### src/rtl/data_bus_arbiter.sv
// N-master arbiter for the shared data-memory port: optional absolute priority for master 0,
// round-robin among the rest. Defining DBUS_ARB_TIMEOUT_EN adds a busy-timeout abort (m_err).
module data_bus_arbiter #(
    parameter int unsigned MASTERS = 4,
    parameter int unsigned ADDR_W  = 32,
    parameter int unsigned DATA_W  = 32,
    parameter int unsigned PRIO0   = 1,
    parameter int unsigned TIMEOUT = 255
) (
    input  logic                       clk,
    input  logic                       rst,
    input  logic [2*MASTERS-1:0]       m_rw,
    input  logic [2*MASTERS-1:0]       m_size,
    input  logic [ADDR_W*MASTERS-1:0]  m_addr,
    input  logic [DATA_W*MASTERS-1:0]  m_wdata,
    output logic [DATA_W-1:0]          m_rdata,
    output logic [MASTERS-1:0]         m_grant,
    output logic [MASTERS-1:0]         m_cplt,
    output logic [MASTERS-1:0]         m_err,
    output logic [$clog2(MASTERS)-1:0] grant_id,
    output logic [1:0]                 data_rw,
    output logic [1:0]                 data_size,
    output logic [ADDR_W-1:0]          data_address,
    output logic [DATA_W-1:0]          data_wdata,
    input  logic [DATA_W-1:0]          data_rdata,
    input  logic                       data_rw_cplt
);

    localparam int unsigned ID_W = $clog2(MASTERS);

    typedef enum logic {IDLE = 1'b0, BUSY = 1'b1} state_t;

    state_t             state_q;
    logic [MASTERS-1:0] grant_q;
    logic [ID_W-1:0]    gid_q;
    logic [ID_W-1:0]    ptr_q;
    logic [MASTERS-1:0] req;
    logic [ID_W-1:0]    win_d;
    logic               win_prio_d;
    logic               busy;
    logic               g_req;

    // Codes 2 (read) and 3 (write) are requests, i.e. the upper rw bit.
    for (genvar i = 0; i < MASTERS; i++) begin : g_req_bit
        assign req[i] = m_rw[2*i+1];
    end

    assign busy  = (state_q == BUSY);
    assign g_req = req[gid_q];

    // Winner: master 0 outright when prioritised, otherwise first requester after the pointer.
    always_comb begin
        int unsigned idx;
        logic        found;
        win_d      = '0;
        win_prio_d = 1'b0;
        found      = 1'b0;
        idx        = 0;
        if (PRIO0 != 0 && req[0]) begin
            win_prio_d = 1'b1;
            found      = 1'b1;
        end
        for (int unsigned k = 1; k <= MASTERS; k++) begin
            idx = 32'(ptr_q) + k;
            if (idx >= MASTERS) begin
                idx = idx - MASTERS;
            end
            if (!found && req[ID_W'(idx)] && !(PRIO0 != 0 && idx == 0)) begin
                found = 1'b1;
                win_d = ID_W'(idx);
            end
        end
    end

    // Slave port mirrors the granted master while busy, idle-zero otherwise.
    always_comb begin
        data_rw      = '0;
        data_size    = '0;
        data_address = '0;
        data_wdata   = '0;
        if (busy) begin
            for (int unsigned i = 0; i < MASTERS; i++) begin
                if (gid_q == ID_W'(i)) begin
                    data_rw      = m_rw[2*i +: 2];
                    data_size    = m_size[2*i +: 2];
                    data_address = m_addr[ADDR_W*i +: ADDR_W];
                    data_wdata   = m_wdata[DATA_W*i +: DATA_W];
                end
            end
        end
    end

    assign m_rdata  = data_rdata;
    assign m_cplt   = (data_rw_cplt && busy) ? grant_q : '0;
    assign m_grant  = grant_q;
    assign grant_id = gid_q;

`ifdef DBUS_ARB_TIMEOUT_EN
    localparam int unsigned CNT_W = $clog2(TIMEOUT + 1);

    logic [CNT_W-1:0]   cnt_q;
    logic [MASTERS-1:0] err_q;

    assign m_err = err_q;
`else
    assign m_err = '0;
`endif

    always_ff @(posedge clk or posedge rst) begin
        if (rst) begin
            state_q <= IDLE;
            grant_q <= '0;
            gid_q   <= '0;
            ptr_q   <= ID_W'(MASTERS - 1);
`ifdef DBUS_ARB_TIMEOUT_EN
            cnt_q   <= '0;
            err_q   <= '0;
`endif
        end else begin
`ifdef DBUS_ARB_TIMEOUT_EN
            err_q <= '0;
`endif
            if (state_q == IDLE) begin
                if (|req) begin
                    state_q <= BUSY;
                    grant_q <= MASTERS'(1) << win_d;
                    gid_q   <= win_d;
                    if (!win_prio_d) begin
                        ptr_q <= win_d;
                    end
`ifdef DBUS_ARB_TIMEOUT_EN
                    cnt_q <= '0;
`endif
                end
            end else begin
                // Completion wins over a simultaneous request drop or timeout.
                if (data_rw_cplt || !g_req) begin
                    state_q <= IDLE;
                    grant_q <= '0;
                end
`ifdef DBUS_ARB_TIMEOUT_EN
                else if (cnt_q == CNT_W'(TIMEOUT - 1)) begin
                    state_q <= IDLE;
                    grant_q <= '0;
                    err_q   <= grant_q;
                end else begin
                    cnt_q <= cnt_q + CNT_W'(1);
                end
`endif
            end
        end
    end

endmodule

### config.mk
export PLATFORM = ihp-sg13g2
export DESIGN_NAME = data_bus_arbiter
export DESIGN_NICKNAME = d
export VERILOG_FILES = /design/src/rtl/data_bus_arbiter.sv
export SDC_FILE = /design/constraint.sdc
export NUM_CORES = 1
export LEC_CHECK = 0
export BUFFER_PORTS_ARGS = -buffer_cell sg13g2_buf_4
export CORE_MARGIN = 25
export CORE_UTILIZATION = 37
export CTS_CLUSTER_DIAMETER = 200
export DETAILED_ROUTE_END_ITERATION = 7
export PLACE_DENSITY_LB_ADDON = 0.25
export SLEW_MARGIN = 20
export SYNTH_ARGS = -nofsm -noshare
export SYNTH_HDL_FRONTEND = slang
export SYNTH_SLANG_ARGS = --single-unit
### constraint.sdc
create_clock -name clk -period 1.4 [get_ports clk]
set_input_delay 0.07 -clock clk [delete_from_list [all_inputs] [get_ports clk]]
set_output_delay 0.07 -clock clk [all_outputs]
set_load 0.01 [all_outputs]
==> impl_metrics.json, run 1 <==
{
  "diodes": 0,
  "clock-sinks": 9,
  "grt_pass1_wl_mm": 35.0,
  "placed_area_sq_um": 9550,
  "finalSetupTns_ps": 0,
  "fanout_violations": 0,
  "yosysSeqAreaShare_pct": 9.49,
  "r2r_setup_slack_ps": 350,
  "dieWidth_microns": 162,
  "ys_types": 26,
  "clock_power_share_pct": 2.2,
  "drive_gt1_share_pct": 63.1,
  "io_pins": 421,
  "drv_cap": 0,
  "cp-end-kind": "output port",
  "yosysTopAreaCell": "mux4_1",
  "clk_path_buf_depth": 2,
  "htreeDepth": 1,
  "grt.total_usage_pct": 13.0,
  "core_area_sq_um": 12200,
  "hold_violations": 0,
  "crit_family": "buffers and inverters",
  "routed_wl_mm": 26.5,
  "insertion_delay_ps": 170,
  "worstPathArrival_ps": 1240,
  "cts-root-buf": "buf_4",
  "cp_slowest_cell": "mux4_1",
  "startpoint_type": "register",
  "clock.fmax_mhz": 763,
  "dp_hpwl_mm": 24.9,
  "setup_viol": 0,
  "netlist_area_sq_um": 4640,
  "area_growth_pct": 107,
  "synth_top_area_share_pct": 55.8,
  "drt_iter0_drc": 180,
  "grt_antenna_before_repair": 0,
  "cp_max_fo": 8,
  "tightest_slew_ps": 248,
  "synth_area_leaders": "mux4_1 (56%), and2_1 (14%), dfrbpq_1 (9.5%)",
  "hold_buffers": 0,
  "fin_nets": 896,
  "wire_per_inst_microns": 45.0,
  "outcome": "complete, no violations",
  "vias_per_cell": 5.67,
  "tap_cells": 0,
  "intPower_w": 0.00415,
  "first_global_vias": 3501,
  "dp_cells": 584,
  "rows": 29,
  "avgSynthCellArea_sq_um": 18.5,
  "critPathMaxStageDelay_ps": 300,
  "cp.required_ps": 1330,
  "overflow": 0,
  "post_cts_resized": 0,
  "slew_violations": 0,
  "irDropWorstVdd_v": 0.00914,
  "initial_core_util_pct": 38.0,
  "io_buffers": 352,
  "slew_headroom_pct": 90.1,
  "swShare_pct": 33.8,
  "ant_nets": 0,
  "path_class": "reg -> out",
  "p_leak_nw": 288,
  "seq_power_share_pct": 9.1,
  "detail_route.first_pass.iterations": 4,
  "cts_setup_buffers": 0,
  "cts.clk_slew.worst_paths_ps": 40,
  "finClkSkew_ps": 5.79,
  "place.gp.congestion": 0.664,
  "synth_seq_cells": 9,
  "drc_errors": 0,
  "power_w": 0.00627,
  "crit_chain": "buf_8, buf_1, mux4_1, and2_1, buf_4",
  "die_y_microns": 162,
  "hold_path_class": "in -> async",
  "comb_power_share_pct": 88.7,
  "syn_inst": 251,
  "grt_max_degree": 9,
  "crit_buf_inv": 3,
  "switching_power_w": 0.00212,
  "cts_buffers": 3,
  "fin_area_sq_um": 9600,
  "fin_cells": 588,
  "yosysWarningCount": 1,
  "layout_min_cycle_time_ps": 1310,
  "vias": 3333,
  "pwr_density_cell_nw_per_um2": 653,
  "cts_tree": "done",
  "die_area_sq_um": 26300,
  "rsz0062_at_grt": "false",
  "finalCritPeriodShare_pct": 93.6
}
==> layout by cell type (no fill, tap or decap) <==
master,netlist,routed
or4_1,1,1
nor2_1,1,1
nor3_1,3,3
mux4_1,68,68
buf_8,5,2
dfrbpq_1,9,9
inv_1,5,6
or2_1,2,2
inv_2,1,1
a21oi_1,2,2
and2_1,73,73
nand2b_1,5,5
a22oi_1,1,1
buf_4,6,358
nand3_1,2,2
o21ai_1,8,8
mux2_1,1,1
a21o_1,1,1
and3_2,1,1
tielo,1,4
nor2b_1,2,2
nand2_1,1,1
nand3b_1,1,1
buf_1,47,26
buf_2,3,8
nor4_2,1,1
==> per-layer routing <==
layer / wire [microns] / GRT usage (%) / vias to the layer above
Metal1: - / - / 1667
Metal3: 13200 / 22.2 / 68
Metal2: 12800 / 30.5 / 1598
Metal4: 494 / 0.0173 / 0
Metal5: 0 / 0 / -
==> sequential cells by signal (all words and copies together) (netlist names) <==
register,cells
ptr_q,2
m_grant,4
grant_id,2
busy,1
==> per-stage QoR <==
step | hold WS [ps] | utilization, % | worst slack, ps
after global routing | 102 | 78.7 | 13.7
after floorplan | 202 | - | 503
after detailed placement | 140 | 78.3 | 273
after global placement | 140 | 78.3 | 293
final | 109 | 78.7 | 89.4
after CTS | 108 | 78.7 | 77.6
==> power groups by stage <==
stage | Clock (W) | Sequential [W] | Combinational [W]
floorplan | 0 | 0.000534 | 0.00344
global placement | 0 | 0.000568 | 0.00548
detailed placement | 0 | 0.000571 | 0.00557
CTS | 0.000139 | 0.000569 | 0.00558
global route | 0.000151 | 0.000582 | 0.00586
finish | 0.000138 | 0.000568 | 0.00556
==> cells by family after synthesis <==
group	after synthesis	share of synthesized area, %
mux	69	56.2
simple gates	93	18.6
compound gates	12	2.46
other cells	1	0.156
buf+inv	67	13.1
flops	9	9.49
==> synth_stat cells, drive strengths merged <==
cell / number
and2: 73
mux4: 68
buf: 61
dfrbpq: 9
o21ai: 8
inv: 6
nand2b: 5
nor3: 3
a21oi: 2
nand3: 2
nor2b: 2
or2: 2
a21o: 1
a22oi: 1
and3: 1
mux2: 1
nand2: 1
nand3b: 1
nor2: 1
nor4: 1
or4: 1
tielo: 1
==> path summary, 6_finish.rpt <==
check                       startpoint            end  cells after the start
setup reg to reg                  busy     m_grant[1]                      4
max in group asynchronous          rst    grant_id[0]                      3
min in group clk               m_rw[1]     m_grant[0]                      3
setup / recovery           grant_id[1]  data_wdata[5]                      5
hold reg to reg             m_grant[0]     m_grant[0]                      2
hold / removal                     rst       ptr_q[0]                      2
==> cell type report <==
type	instances	area, sq um
clock buffers	3	43.5
clock inverters	1	5.44
fillers	470	2600
inverters	6	34.5
multi-input cells	174	3590
flip-flops and latches	9	441
tie cells	4	29.0
repair buffers	391	5460
(Power assumes the default switching activity.)
==> run 2, diff against run 1 <==
--- a/config.mk
+++ b/config.mk
@@ -5,10 +5,11 @@
 export SDC_FILE = /design/constraint.sdc
 export NUM_CORES = 1
 export LEC_CHECK = 0
+export ABC_AREA = 1
 export BUFFER_PORTS_ARGS = -buffer_cell sg13g2_buf_4
 export CORE_MARGIN = 25
-export CORE_UTILIZATION = 37
-export CTS_CLUSTER_DIAMETER = 200
+export CORE_UTILIZATION = 33
+export CTS_CLUSTER_DIAMETER = 60
 export DETAILED_ROUTE_END_ITERATION = 7
 export PLACE_DENSITY_LB_ADDON = 0.25
 export SLEW_MARGIN = 20
==> run 2 against run 1 <==
Net effect: sequential power increased by 9.3%; combinational power down 13%; highest routed layer unchanged; largest cell class unchanged; final cell count is 23% higher; worst setup slack improved by 16 ps; synthesized cell count increased by 49%; critical path type unchanged; non-clock buffer count grew 25; sequential share of layout area up 0.37 points; clock skew is 2.8 ps lower; cell area is 6.4% lower; maximum frequency is 1.3% higher; critical endpoint is now data_wdata[10]; flip-flop and latch count unchanged; total power is 10% lower.
==> impl_metrics.json, run 2 <==
{
  "outcome": "complete, no violations",
  "layout_common_cells": "buf_4 (355), a22oi_1 (136), a21oi_1 (72)",
  "ant_nets": 0,
  "wire_per_inst_microns": 41.6,
  "io_buffers": 352,
  "r2r-start": "ptr_q[0]",
  "path_class": "reg -> out",
  "synth_compound_area_share_pct": 57.9,
  "hp-start": "data_rw_cplt",
  "yosys_area_sq_um": 3830,
  "clock-sinks": 9,
  "io_pins": 421,
  "irDropWorstVdd_v": 0.0150,
  "tightest_slew_ps": 206,
  "fin_cells": 724,
  "finalSetupTns_ps": 0,
  "crit_family": "buffers and inverters",
  "htreeDepth": 1,
  "grt_pass1_wl_mm": 39.4,
  "area_growth_pct": 134,
  "die_area_sq_um": 24900,
  "vias": 4581,
  "cp_max_fo": 8,
  "synth.most_common_cell": "a22oi_1",
  "grt.total_usage_pct": 15.2,
  "synth_seq_cells": 9,
  "reg2reg_depth": 11,
  "p_leak_nw": 250,
  "r2r_end": "m_grant[3]",
  "slew_headroom_pct": 91.8,
  "cts.clk_slew.worst_paths_ps": 40,
  "crit_chain": "inv_1, buf_1, buf_1, a21oi_1, buf_4",
  "yosysTopAreaCell": "a22oi_1",
  "layout.cells.most_common": "buf_4",
  "hold_path_class": "in -> reg",
  "tap_cells": 0,
  "cts_buffers": 3,
  "rows": 28,
  "first_global_vias": 4298,
  "grt_antenna_before_repair": 0,
  "layout_min_cycle_time_ps": 1290,
  "detail_route.first_pass.iterations": 4,
  "largest_register_ffs": 4,
  "ys_types": 22,
  "core_area_sq_um": 11300,
  "grt_max_degree": 9,
  "r2r_setup_slack_ps": 170,
  "die_y_microns": 158,
  "synth_top_area_share_pct": 38.5,
  "fanout_violations": 0,
  "fin_nets": 1032,
  "vias_per_cell": 6.33,
  "clock.fmax_mhz": 773,
  "crit_start": "busy",
  "drc_errors": 0,
  "hold_buffers": 0,
  "critPathMaxStageDelay_ps": 260,
  "slew_violations": 0,
  "finalCritPeriodShare_pct": 92.4,
  "yosysWarningCount": 1,
  "drv_cap": 0,
  "synthXorXnorAreaFrac_pct": 0.758,
  "startpoint_type": "register",
  "pwr_density_cell_nw_per_um2": 625,
  "cts-root-buf": "buf_4",
  "clk_path_buf_depth": 2,
  "synth-simple-area-share_pct": 12.5,
  "cp.required_ps": 1330,
  "rsz0062_at_grt": "false",
  "drt_iter0_drc": 447,
  "fillerInstances": 526,
  "avgSynthCellArea_sq_um": 10.3,
  "cts_tree": "done",
  "finClkSkew_ps": 2.96,
  "netlist_area_sq_um": 3840,
  "crit_buf_inv": 4,
  "synth_area_leaders": "a22oi_1 (39%), a21oi_1 (17%), buf_1 (13%)",
  "worstPathArrival_ps": 1220,
  "syn_inst": 374,
  "synth_comb_area_leader": "compound AO/OA/AOI/OAI gates",
  "routed_wl_mm": 30.1,
  "dp_hpwl_mm": 27.8,
  "setup_viol": 0,
  "crit_path_frequent_cell": "buf_1",
  "hold_violations": 0,
  "min_path_cells": 3,
  "initial_core_util_pct": 33.9,
  "cp_slowest_cell": "dfrbpq_1",
  "dieWidth_microns": 158,
  "overflow": 0,
  "diodes": 0,
  "ys_top_cells_by_count": "a22oi_1 (136), a21oi_1 (72), buf_1 (70)",
  "drive_gt1_share_pct": 54.1,
  "place.gp.congestion": 0.654,
  "cp-end-kind": "output port",
  "dp_cells": 720,
  "synthMuxAreaShare_pct": 0,
  "synthFlopType": "dfrbpq_1",
  "insertion_delay_ps": 170,
  "yosysSeqAreaShare_pct": 11.5,
  "holdPathEnd": "busy"
}
run 2: cell count changes after synthesis, moves of 4 or more:
cell     previous run  this run
a21oi_1             2        72
a22oi_1             1       136
and2_1             73         0
and3_1              0         4
buf_1              47        70
buf_4               6         0
buf_8               5         0
inv_1               5        16
mux4_1             68         0
nand2_1             1        29
nand2_2             0         4
nor2_1              1         8
run 2: per-layer routing:
metal | wire, microns | GRT usage, % | part of all wire, %
Metal4 | 2260 | 1.10 | 7.5
Metal2 | 15200 | 39.9 | 51
Metal3 | 12600 | 22.1 | 42
Metal5 | 0 | 0 | 0
run 2: how the worst max path moves through the flow:
stage,end,slack [ps],cells past startpoint
after floorplan,m_grant[1],350,8
after detailed placement,m_grant[0],110,12
after CTS,data_wdata[4],3,8
after global routing,data_address[7],20,5
final,data_wdata[10],110,5
after global placement,m_grant[3],220,10
run 2: power breakdown:
group	switching (W)	internal, W	total (W)
logic	0.00256	0.00230	0.00485
clock network	0.0000641	0.0000808	0.000145
registers	0.000101	0.000521	0.000621
total	0.00272	0.00290	0.00562
run 2: worst register-to-register path, stage by stage (launching register included):
cell and delay, ps:
dfrbpq_2 230, buf_2 130, nand2_1 60, o21ai_1 70, nor2_1 80, nor2_1 130, nand2_1 100, inv_1 50
nand2_2 70, a21oi_2 90, nand2_1 80, nand2_1 40
run 2: kinds of logic (layout without fill, tap and decap cells):
| logic type | count (synthesis) | after routing |
|---|---|---|
| AOI/OAI and AO/OA | 216 | 216 |
| buffers and inverters | 89 | 436 |
| other | 1 | 4 |
| xor gates and xnor gates | 2 | 2 |
| DFF | 9 | 9 |
| and+or+nand+nor | 57 | 57 |
run 2: cell type report:
cell class | instances | area, sq um | share of cell area, %
multi-input cells | 275 | 2740 | 30.4
inverters | 16 | 88.9 | 0.989
repair buffers | 416 | 5640 | 62.8
tie cells | 4 | 29.0 | 0.323
flip-flops and latches | 9 | 446 | 4.96
clock buffers | 3 | 43.5 | 0.484
clock inverters | 1 | 5.44 | 0.0605
run 2: metrics by stage:
stage	utilization [%]	total power, W	cell area, sq um	hold slack (ps)	worst slack, ps
finish	79.4	0.00562	8990	127	106
global route	79.4	0.00600	8990	137	15.0
CTS	79.1	0.00552	8960	127	3.39
detailed placement	78.6	0.00535	8900	140	115
global placement	78.6	0.00522	8900	140	224
floorplan	-	0.00273	3860	207	355
run 2: repair_timing:
item | in CTS | in global routing
setup buffers | 0 | 0
resized for setup | 3 | 17
gates cloned | 0 | 0
endpoints found under the setup margin | 7 | 61
==> run 3, diff against run 2 <==
--- a/config.mk
+++ b/config.mk
@@ -11,6 +11,7 @@
 export CORE_UTILIZATION = 33
 export CTS_CLUSTER_DIAMETER = 60
 export DETAILED_ROUTE_END_ITERATION = 7
+export HOLD_SLACK_MARGIN = 0.15
 export PLACE_DENSITY_LB_ADDON = 0.25
 export SLEW_MARGIN = 20
 export SYNTH_ARGS = -nofsm -noshare
==> run 3 against run 2 <==
Net effect: sequential power about the same; routed wire length increased by 12%; largest power group unchanged; core utilization increased by 4.9 points; combinational power increased by 4%; critical path type unchanged.
==> impl_metrics.json, run 3 (synthesis results as in run 2) <==
{
  "finalSetupTns_ps": 0,
  "routed_wl_mm": 33.8,
  "dieWidth_microns": 158,
  "core_area_sq_um": 11300,
  "clk_path_buf_depth": 2,
  "pwr_density_cell_nw_per_um2": 609,
  "io_buffers": 352,
  "die_y_microns": 158,
  "critPathMaxStageDelay_ps": 220,
  "wire_per_inst_microns": 44.6,
  "tap_cells": 0,
  "rsz0062_at_grt": "false",
  "die_area_sq_um": 24900,
  "rows": 28,
  "slew_headroom_pct": 91.9,
  "fin_nets": 1065,
  "finalCritPeriodShare_pct": 92.3,
  "irDropWorstVdd_v": 0.0109,
  "htreeDepth": 1,
  "dp_hpwl_mm": 27.8,
  "cp_slowest_cell": "dfrbpq_2",
  "grt.total_usage_pct": 17.0,
  "setup_slack_ps": 107,
  "layout_min_cycle_time_ps": 1290,
  "pre_cts_slack_ps": 115,
  "first_global_vias": 4561,
  "slew_violations": 0,
  "diodes": 0,
  "detail_route.first_pass.iterations": 5,
  "layout.cells.most_common": "buf_4",
  "drc_errors": 0,
  "grt_max_degree": 9,
  "initial_core_util_pct": 33.9,
  "path_class": "reg -> out",
  "layout_common_cells": "buf_4 (355), a22oi_1 (136), a21oi_1 (71)",
  "place.gp.congestion": 0.654,
  "largest_register_ffs": 4,
  "drt_iter0_drc": 511,
  "clock-sinks": 9,
  "cts_setup_buffers": 0,
  "cts_tree": "done",
  "hold_violations": 0,
  "cp-end-kind": "output port",
  "fanout_violations": 0,
  "cts.clk_slew.worst_paths_ps": 40,
  "hold_path_class": "in -> reg",
  "p_leak_nw": 241,
  "vias": 4956,
  "placed_area_sq_um": 8900,
  "finClkSkew_ps": 1.40,
  "fin_area_sq_um": 9550,
  "outcome": "complete, no violations",
  "grt_antenna_before_repair": 0,
  "hold_slack_ps": 163,
  "drive_gt1_share_pct": 52.6,
  "cts-root-buf": "buf_4",
  "area_growth_pct": 149,
  "io_pins": 421,
  "crit_buf_inv": 3,
  "worstPathArrival_ps": 1220,
  "startpoint_type": "register",
  "ant_nets": 0,
  "cts_buffers": 3,
  "cp.required_ps": 1330,
  "grt_pass1_wl_mm": 43.9,
  "drv_cap": 0,
  "power_w": 0.00582,
  "clock.fmax_mhz": 774,
  "overflow": 0,
  "insertion_delay_ps": 170,
  "crit_chain": "nor2_2, buf_1, buf_2, a22oi_1, a21oi_1, buf_4",
  "tightest_slew_ps": 202,
  "cp_max_fo": 8,
  "crit_family": "buffers and inverters",
  "setup_viol": 0,
  "vias_per_cell": 6.55
}
==> run 3: what timing repair did <==
| action | in CTS | in global routing |
|---|---|---|
| resized for setup | 3 | 23 |
| hold buffers | 33 | 0 |
| endpoints found under the setup margin | 7 | 63 |
| pin swaps | 0 | 0 |
| hold endpoints to repair | 33 | 0 |
==> run 3: worst paths after layout <==
check	cells after the start	from	slack, ps	endpoint
max	6	grant_id[0]	110	data_address[18]
min	4	m_rw[1]	160	m_grant[2]
min reg2reg	2	m_grant[0]	330	m_grant[0]
min in group asynchronous	2	rst	210	m_grant[1]
max reg2reg	11	ptr_q[0]	170	m_grant[3]
max in group asynchronous	3	rst	960	grant_id[0]
==> run 3: metrics by stage <==
| stage | cells | util [%] |
|---|---|---|
| 2_1_floorplan | 377 | - |
| 3_3_place_gp | 720 | 78.6 |
| 3_5_place_dp | 720 | 78.6 |
| 4_1_cts | 757 | 83.8 |
| 5_1_grt | 757 | 84.3 |
| 6_report | 757 | 84.3 |
==> run 3: per-layer routing <==
layer   vias to the layer above  global-route usage [%]  routed length (microns)
Metal1                     2172                       -                        -
Metal2                     2412                    44.2                    16500
Metal3                      362                    24.4                    14100
Metal4                       10                    1.94                     3110
Metal5                        -                   0.131                      118
==> run 3: report_power, final <==
group | internal (W) | total, W | switching [W]
Sequential | 0.000521 | 0.000624 | 0.000104
Combinational | 0.00236 | 0.00505 | 0.00269
Clock | 0.0000808 | 0.000145 | 0.0000642
==> run 3: tightest hold or removal path, cell delays in order <==
cell	delay (ps)
buf_4	90
nor2_1	60
nand2_2	40
nand2_1	40
==> run 3: layout make-up <==
cell class	instances	area [sq um]
inverters	16	90.7
clock inverters	1	5.44
clock buffers	3	43.5
flip-flops and latches	9	446
multi-input cells	275	2740
repair buffers	449	6190
tie cells	4	29.0
fillers	427	1780
